==> src/rtl/branch_predictor.sv <==
// Direct-mapped BTB with saturating direction counters and optional gshare indexing.
// IF-stage lookup and ID-stage resolution are combinational; training lands on the clock edge.
module branch_predictor #(
  parameter int ADDR_W  = 32,
  parameter int ENTRIES = 16,
  parameter int CTR_W   = 2,
  parameter int GHR_W   = 0,
  parameter int CNT_W   = 16
) (
  input  logic                       clk_i,
  input  logic                       rst_i,
  input  logic                       flush_i,
  input  logic                       lookup_valid_i,
  input  logic [ADDR_W-1:0]          if_pc_i,
  output logic                       pred_taken_o,
  output logic [ADDR_W-1:0]          pred_target_o,
  output logic [$clog2(ENTRIES)-1:0] pred_idx_o,
  input  logic                       upd_valid_i,
  input  logic [ADDR_W-1:0]          upd_pc_i,
  input  logic [$clog2(ENTRIES)-1:0] upd_idx_i,
  input  logic                       upd_is_branch_i,
  input  logic                       upd_taken_i,
  input  logic [ADDR_W-1:0]          upd_target_i,
  input  logic                       upd_pred_taken_i,
  input  logic [ADDR_W-1:0]          upd_pred_target_i,
  output logic                       mispredict_o,
  output logic [ADDR_W-1:0]          redirect_pc_o,
  output logic [CNT_W-1:0]           perf_lookup_o,
  output logic [CNT_W-1:0]           perf_mispredict_o
);

  localparam int IDX_W = $clog2(ENTRIES);
  localparam int TAG_W = ADDR_W - IDX_W - 2;
  localparam int GHR_S = (GHR_W > 0) ? GHR_W : 1;
  localparam logic [CTR_W-1:0]  CTR_WT  = CTR_W'(1) << (CTR_W - 1);
  localparam logic [CTR_W-1:0]  CTR_WNT = CTR_WT - CTR_W'(1);
  localparam logic [ADDR_W-1:0] PC_STEP = ADDR_W'(4);

  logic [ENTRIES-1:0] valid_q, valid_d;
  logic [TAG_W-1:0]   tag_q    [ENTRIES];
  logic [TAG_W-1:0]   tag_d    [ENTRIES];
  logic [ADDR_W-1:0]  target_q [ENTRIES];
  logic [ADDR_W-1:0]  target_d [ENTRIES];
  logic [CTR_W-1:0]   ctr_q    [ENTRIES];
  logic [CTR_W-1:0]   ctr_d    [ENTRIES];
  logic [GHR_S-1:0]   ghr_q, ghr_d;
  logic [CNT_W-1:0]   perf_lookup_q, perf_lookup_d;
  logic [CNT_W-1:0]   perf_mis_q, perf_mis_d;

  logic [IDX_W-1:0]  lk_idx;
  logic              lk_hit;
  logic [TAG_W-1:0]  upd_tag;
  logic              upd_tag_match;
  logic              upd_hit;
  logic [ADDR_W-1:0] actual_pc;
  logic [ADDR_W-1:0] predicted_pc;

  // With GHR_W=0 the history term is forced to zero, giving plain bimodal indexing.
  function automatic logic [IDX_W-1:0] index_of(input logic [ADDR_W-1:0] pc,
                                                input logic [GHR_S-1:0]  ghr);
    logic [IDX_W-1:0] hist;
    hist = (GHR_W > 0) ? IDX_W'(ghr) : '0;
    return pc[IDX_W+1:2] ^ hist;
  endfunction

  always_comb begin
    lk_idx        = index_of(if_pc_i, ghr_q);
    lk_hit        = valid_q[lk_idx] && (tag_q[lk_idx] == if_pc_i[ADDR_W-1:IDX_W+2]);
    pred_idx_o    = lk_idx;
    pred_taken_o  = lk_hit && ctr_q[lk_idx][CTR_W-1];
    pred_target_o = pred_taken_o ? target_q[lk_idx] : if_pc_i + PC_STEP;
  end

  // Resolution is suppressed while reset is held so the discarded update never flushes.
  always_comb begin
    actual_pc     = upd_taken_i      ? upd_target_i      : upd_pc_i + PC_STEP;
    predicted_pc  = upd_pred_taken_i ? upd_pred_target_i : upd_pc_i + PC_STEP;
    mispredict_o  = !rst_i && upd_valid_i && (actual_pc != predicted_pc);
    redirect_pc_o = (!rst_i && upd_valid_i) ? actual_pc : '0;
  end

  always_comb begin
    valid_d       = valid_q;
    tag_d         = tag_q;
    target_d      = target_q;
    ctr_d         = ctr_q;
    ghr_d         = ghr_q;
    upd_tag       = upd_pc_i[ADDR_W-1:IDX_W+2];
    upd_tag_match = (tag_q[upd_idx_i] == upd_tag);
    upd_hit       = valid_q[upd_idx_i] && upd_tag_match;

    if (flush_i) begin
      valid_d = '0;
      ghr_d   = '0;
    end else if (upd_valid_i) begin
      if (upd_is_branch_i) begin
        if (upd_hit) begin
          if (upd_taken_i) begin
            if (ctr_q[upd_idx_i] != '1) ctr_d[upd_idx_i] = ctr_q[upd_idx_i] + CTR_W'(1);
            target_d[upd_idx_i] = upd_target_i;
          end else if (ctr_q[upd_idx_i] != '0) begin
            ctr_d[upd_idx_i] = ctr_q[upd_idx_i] - CTR_W'(1);
          end
        end else if (upd_taken_i) begin
          valid_d[upd_idx_i]  = 1'b1;
          tag_d[upd_idx_i]    = upd_tag;
          target_d[upd_idx_i] = upd_target_i;
          ctr_d[upd_idx_i]    = CTR_WT;
        end
        ghr_d = (GHR_W > 0) ? GHR_S'({ghr_q, upd_taken_i}) : '0;
      end else if (upd_pred_taken_i && upd_tag_match) begin
        valid_d[upd_idx_i] = 1'b0;
      end
    end
  end

  always_comb begin
    perf_lookup_d = perf_lookup_q;
    perf_mis_d    = perf_mis_q;
    if (lookup_valid_i && (perf_lookup_q != '1)) perf_lookup_d = perf_lookup_q + CNT_W'(1);
    if (mispredict_o && (perf_mis_q != '1))      perf_mis_d    = perf_mis_q + CNT_W'(1);
    perf_lookup_o     = perf_lookup_q;
    perf_mispredict_o = perf_mis_q;
  end

  always_ff @(posedge clk_i or posedge rst_i) begin
    if (rst_i) begin
      valid_q       <= '0;
      ghr_q         <= '0;
      perf_lookup_q <= '0;
      perf_mis_q    <= '0;
      for (int unsigned i = 0; i < ENTRIES; i++) begin
        tag_q[i]    <= '0;
        target_q[i] <= '0;
        ctr_q[i]    <= CTR_WNT;
      end
    end else begin
      valid_q       <= valid_d;
      ghr_q         <= ghr_d;
      perf_lookup_q <= perf_lookup_d;
      perf_mis_q    <= perf_mis_d;
      for (int unsigned i = 0; i < ENTRIES; i++) begin
        tag_q[i]    <= tag_d[i];
        target_q[i] <= target_d[i];
        ctr_q[i]    <= ctr_d[i];
      end
    end
  end

endmodule

==> config.mk <==
export PLATFORM = asap7
export DESIGN_NAME = branch_predictor
export DESIGN_NICKNAME = d
export VERILOG_FILES = /design/src/rtl/branch_predictor.sv
export SDC_FILE = /design/constraint.sdc
export NUM_CORES = 2
export LEC_CHECK = 0
export ABC_AREA = 1
export BUFFER_PORTS_ARGS = -buffer_cell BUFx2_ASAP7_75t_R
export CAP_MARGIN = 20
export CORE_AREA = 1 1 52.2 39.6
export CORNER = TC
export CTS_CLUSTER_SIZE = 30
export DETAILED_ROUTE_END_ITERATION = 10
export DIE_AREA = 0 0 53.2 40.6
export PLACE_DENSITY = 0.75
export SETUP_SLACK_MARGIN = 15.0
export SLEW_MARGIN = 15
export SYNTH_ARGS = -nofsm -noshare
export SYNTH_HDL_FRONTEND = slang
export SYNTH_SLANG_ARGS = --single-unit
==> constraint.sdc <==
# times in ps, capacitances in fF
create_clock -name clk_i -period 4410 [get_ports clk_i]
set_input_delay 220.5 -clock clk_i [delete_from_list [all_inputs] [get_ports clk_i]]
set_output_delay 220.5 -clock clk_i [all_outputs]
set_load 2 [all_outputs]
==> summary.md <==
| Metric | Value |
|---|---|
| Status | `finished clean` |
| Register Area | `around 380 um2` |
| Number of global-route vias before repair | `62600` |
| Max-slew violations | `0` |
| Setup tns final | `0 ps` |
| Clk pwr share | `between 30% and 40%` |
| DR pass1 iterations | `6` |
| Synth top area share | `between 30% and 40%` |
| Final nets | `8234` |
| Clk pin slew, worst setup/hold paths | `about 16 ps` |
| Cell Int Power | `a little over 0.5 mW` |
| Post-Syn Area per Cell | `roughly 0.13 um2` |
| Slew margin rel. | `about an eighth` |
| Wirelength per Cell | `3.32 um` |
| Sw power | `0.246 mW` |
| # DRC | `0` |
| CP endpoint kind | `output pin` |
| Latest clock arrival within the worst-skew pair | `102 ps` |
| RSZ-0062 raised after global routing | `no` |
| Die ar. | `0.00216 mm2` |
| Port bufs | `~240` |
| Max-Cap Viols | `0` |
| Hold Crit Class | `flop to flop` |
| Highest-count cells in the layout ignoring fill and taps | `1571 x NOR2x1, 1116 x AO21x1, 1008 x DFFASRHQNx1, 1008 x TIEHIx1, 580 x INVx1` |
| Htree depth | `2` |
| GP Congestion | `~0.62` |
| Post-route M2 wirelength | `8.98 mm` |
| Final HPWL DP | `17.9 mm` |
| Area growth, synth to finish | `6.38%` |
| Worst vdd ir | `roughly 0.49 mV` |
| CTS buffer count | `53` |
| Core Rows | `around 140` |
| Share of cells above drive strength 1 | `between 10 and 15%` |
| Commonest non-fill, non-tap cell in the layout | `NOR2x1` |
| Worst Path Arrival | `991 ps` |
| Area of the mapped netlist | `a little under 0.001 mm2` |
| CP Cell Sequence | `BUFx8 > INVx5 > NAND2x1 > BUFx6f > BUFx6f > OA22x2 > AO21x1 > AO21x1 > OAI21x1 > XOR2x2 > NAND2x1 > NOR2x1 > NAND3x1 > NOR2x1 > BUFx3 > NAND3x1 > NAND2x1 > BUFx2` |
| Max Clock Freq | `around 830 MHz` |
| Pin count of the biggest net entering global routing | `about 140` |
| Yosys warning count | `1` |
| Part of the power in registers | `a little over two fifths` |
| Antenna diodes | `0` |
| Top post-synthesis cells by area | `DFFASRHQNx1 39%, NOR2x1 14%, AO21x1 10%` |
| Endpoints failing hold | `0` |
| Post-synthesis cell type count | `50` |
| Sequential area share after synthesis | `39.2%` |
| Die Span Y | `between 40 and 50 um` |
| CP max FO | `75` |
| Post-route ant nets | `0` |
| Vias | `approximately 73000` |
| First-pass GRT wire length | `40.4 mm` |
| Leak pwr | `693 nW` |
| Critical Path RT | `around 4200 ps` |
| Final min period | `1211 ps` |
| Clock Tree Buf Depth | `3` |
| DR WL M3 | `between 10 and 15 mm` |
| Post-synthesis instance total | `roughly 7300` |
| FILL cells | `9847` |
| Sw Share | `between 30% and 40%` |
| Root Driver | `BUFx16f` |
| Grt ovf | `0` |
| I/O pins | `between 200 and 250` |
| Tcrit/Tclk final | `27.5%` |
| Reg-to-reg setup timing slack | `3812 ps` |
| Number of hold buffers added after CTS | `0` |
| CTS sink count | `1008` |
| Final setup viols | `0` |
| Setup bufs post-CTS | `0` |
| Post-DR vias/cell | `8.57` |
| Slowest CP cell | `BUFx3` |
| Core Region | `around 0.002 mm2` |
| Slew @ Worst Pin | `281 ps` |
| Post-Route WL | `roughly 28 mm` |
| WS Path Type | `input port to output pin` |
| CP peak stage delay | `a little under 70 ps` |
| Die X-Extent | `~53 um` |
| Most frequent CP cell | `NAND2x1` |
| Multi-input logic area | `between 500 and 600 um2` |
| Clock skew | `approximately 18 ps` |
| PD cells | `about 730 mW/mm2` |
| Global-route usage over all layers | `15.2%` |
| Placed Cells | `around 8500` |
| Register bit total from synthesis | `approximately 1000` |
| Post-CTS sizing | `0` |
| DRT iter0 DRCs | `approximately 2400` |
| Crit path launch type | `input port` |
| Initial Util | `between 40 and 50%` |
| M4 WL post-DR | `5.51 mm` |
| Cell taking the most area after synthesis | `DFFASRHQNx1` |
| Cell Count, Final, Fillers Out | `between 8000 and 9000` |
| Comb power frac | `about 26%` |
| CTS tree | `built` |
layout make-up:
cell class / instances / area share, %
well taps: 428 / 1.20
repair buffers: 335 / 2.99
clock buffers: 76 / 2.54
tie cells: 1008 / 4.25
multi-input cells: 5090 / 49.3
inverters: 597 / 2.58
clock inverters: 24 / 0.271
flip-flops and latches: 1008 / 36.8
synthesized netlist by cell type (all sizes together):
library cell,n
NOR2,1577
AO21,1139
DFFASRHQN,1008
BUF,620
INV,597
NAND2,480
OAI21,429
AOI21,329
OA21,150
OA211,142
XOR2,140
NAND3,137
AND2,125
AND3,74
OR3,68
OA22,64
AO221,53
OAI22,39
AO32,26
AND4,24
AO22,21
NOR3,21
XNOR2,14
AOI22,11
AOI221,9
OR2,6
OR4,5
AND5,3
AOI211,2
AO31,1
FA,1
TIEHI,1
per-layer routing:
layer  GRT usage (%)  vias up  share of wire (%)
M3              28.7     7441                 45
M4              6.20      557                 19
M2              37.0    40900                 32
M6            0.0541        4               0.14
M1                 -    24600                  -
M7            0.0740        -              0.053
M5              3.38       32                3.5
power groups by stage:
stage	clock network [mW]	registers (mW)	logic, mW
detailed placement	0	0.331	0.191
floorplan	0	0.345	0.167
finish	0.239	0.326	0.196
global placement	0	0.330	0.189
global route	0.246	0.327	0.204
CTS	0.238	0.325	0.192
critical path: cells and delay by family:
family                    cells  cell delay (ps)
AOI/OAI and AO/OA             4              107
xor gates and xnor gates      1               34
buffers and inverters         6              282
and+or+nand+nor               7              166
state kept, by name (all words and copies together), names as in the netlist:
| register | flops |
|---|---|
| perf_mispredict_o | 16 |
| perf_lookup_o | 16 |
| ctr_q | 32 |
| target_q | 512 |
| tag_q | 416 |
| valid_q | 16 |
metrics by stage:
step	instance area [um2]	worst slack [ps]	hold slack (ps)	power, mW	utilization (%)
after floorplan	1020	330	54.9	0.512	-
after global placement	1000	3271	56.8	0.519	51.2
after detailed placement	1000	3270	56.7	0.522	51.2
after CTS	1030	3269	57.3	0.756	52.7
after global routing	1040	3212	58.5	0.777	52.9
final	1040	3199	57.3	0.761	52.9
kinds of logic after synthesis:
group,synth area share [%]
other,0.00448
xor gates and xnor gates,2.53
and+or+nand+nor,24.0
AOI/OAI and AO/OA,25.9
buffers and inverters,8.33
DFF,39.2
adders and majority gates,0.0209
path summary, 6_finish.rpt:
kind | startpoint | to | depth (start not counted)
max | if_pc_i[2] | pred_target_o[4] | 18
min | valid_q[13] | valid_q[13] | 1
max reg2reg | tag_q[131] | tag_q[68] | 16
min reg2reg | valid_q[13] | valid_q[13] | 1
max in group asynchronous | rst_i | tag_q[132] | 6
min in group asynchronous | rst_i | ctr_q[13] | 2
No activity file was read; power rests on OpenSTA's default activity.
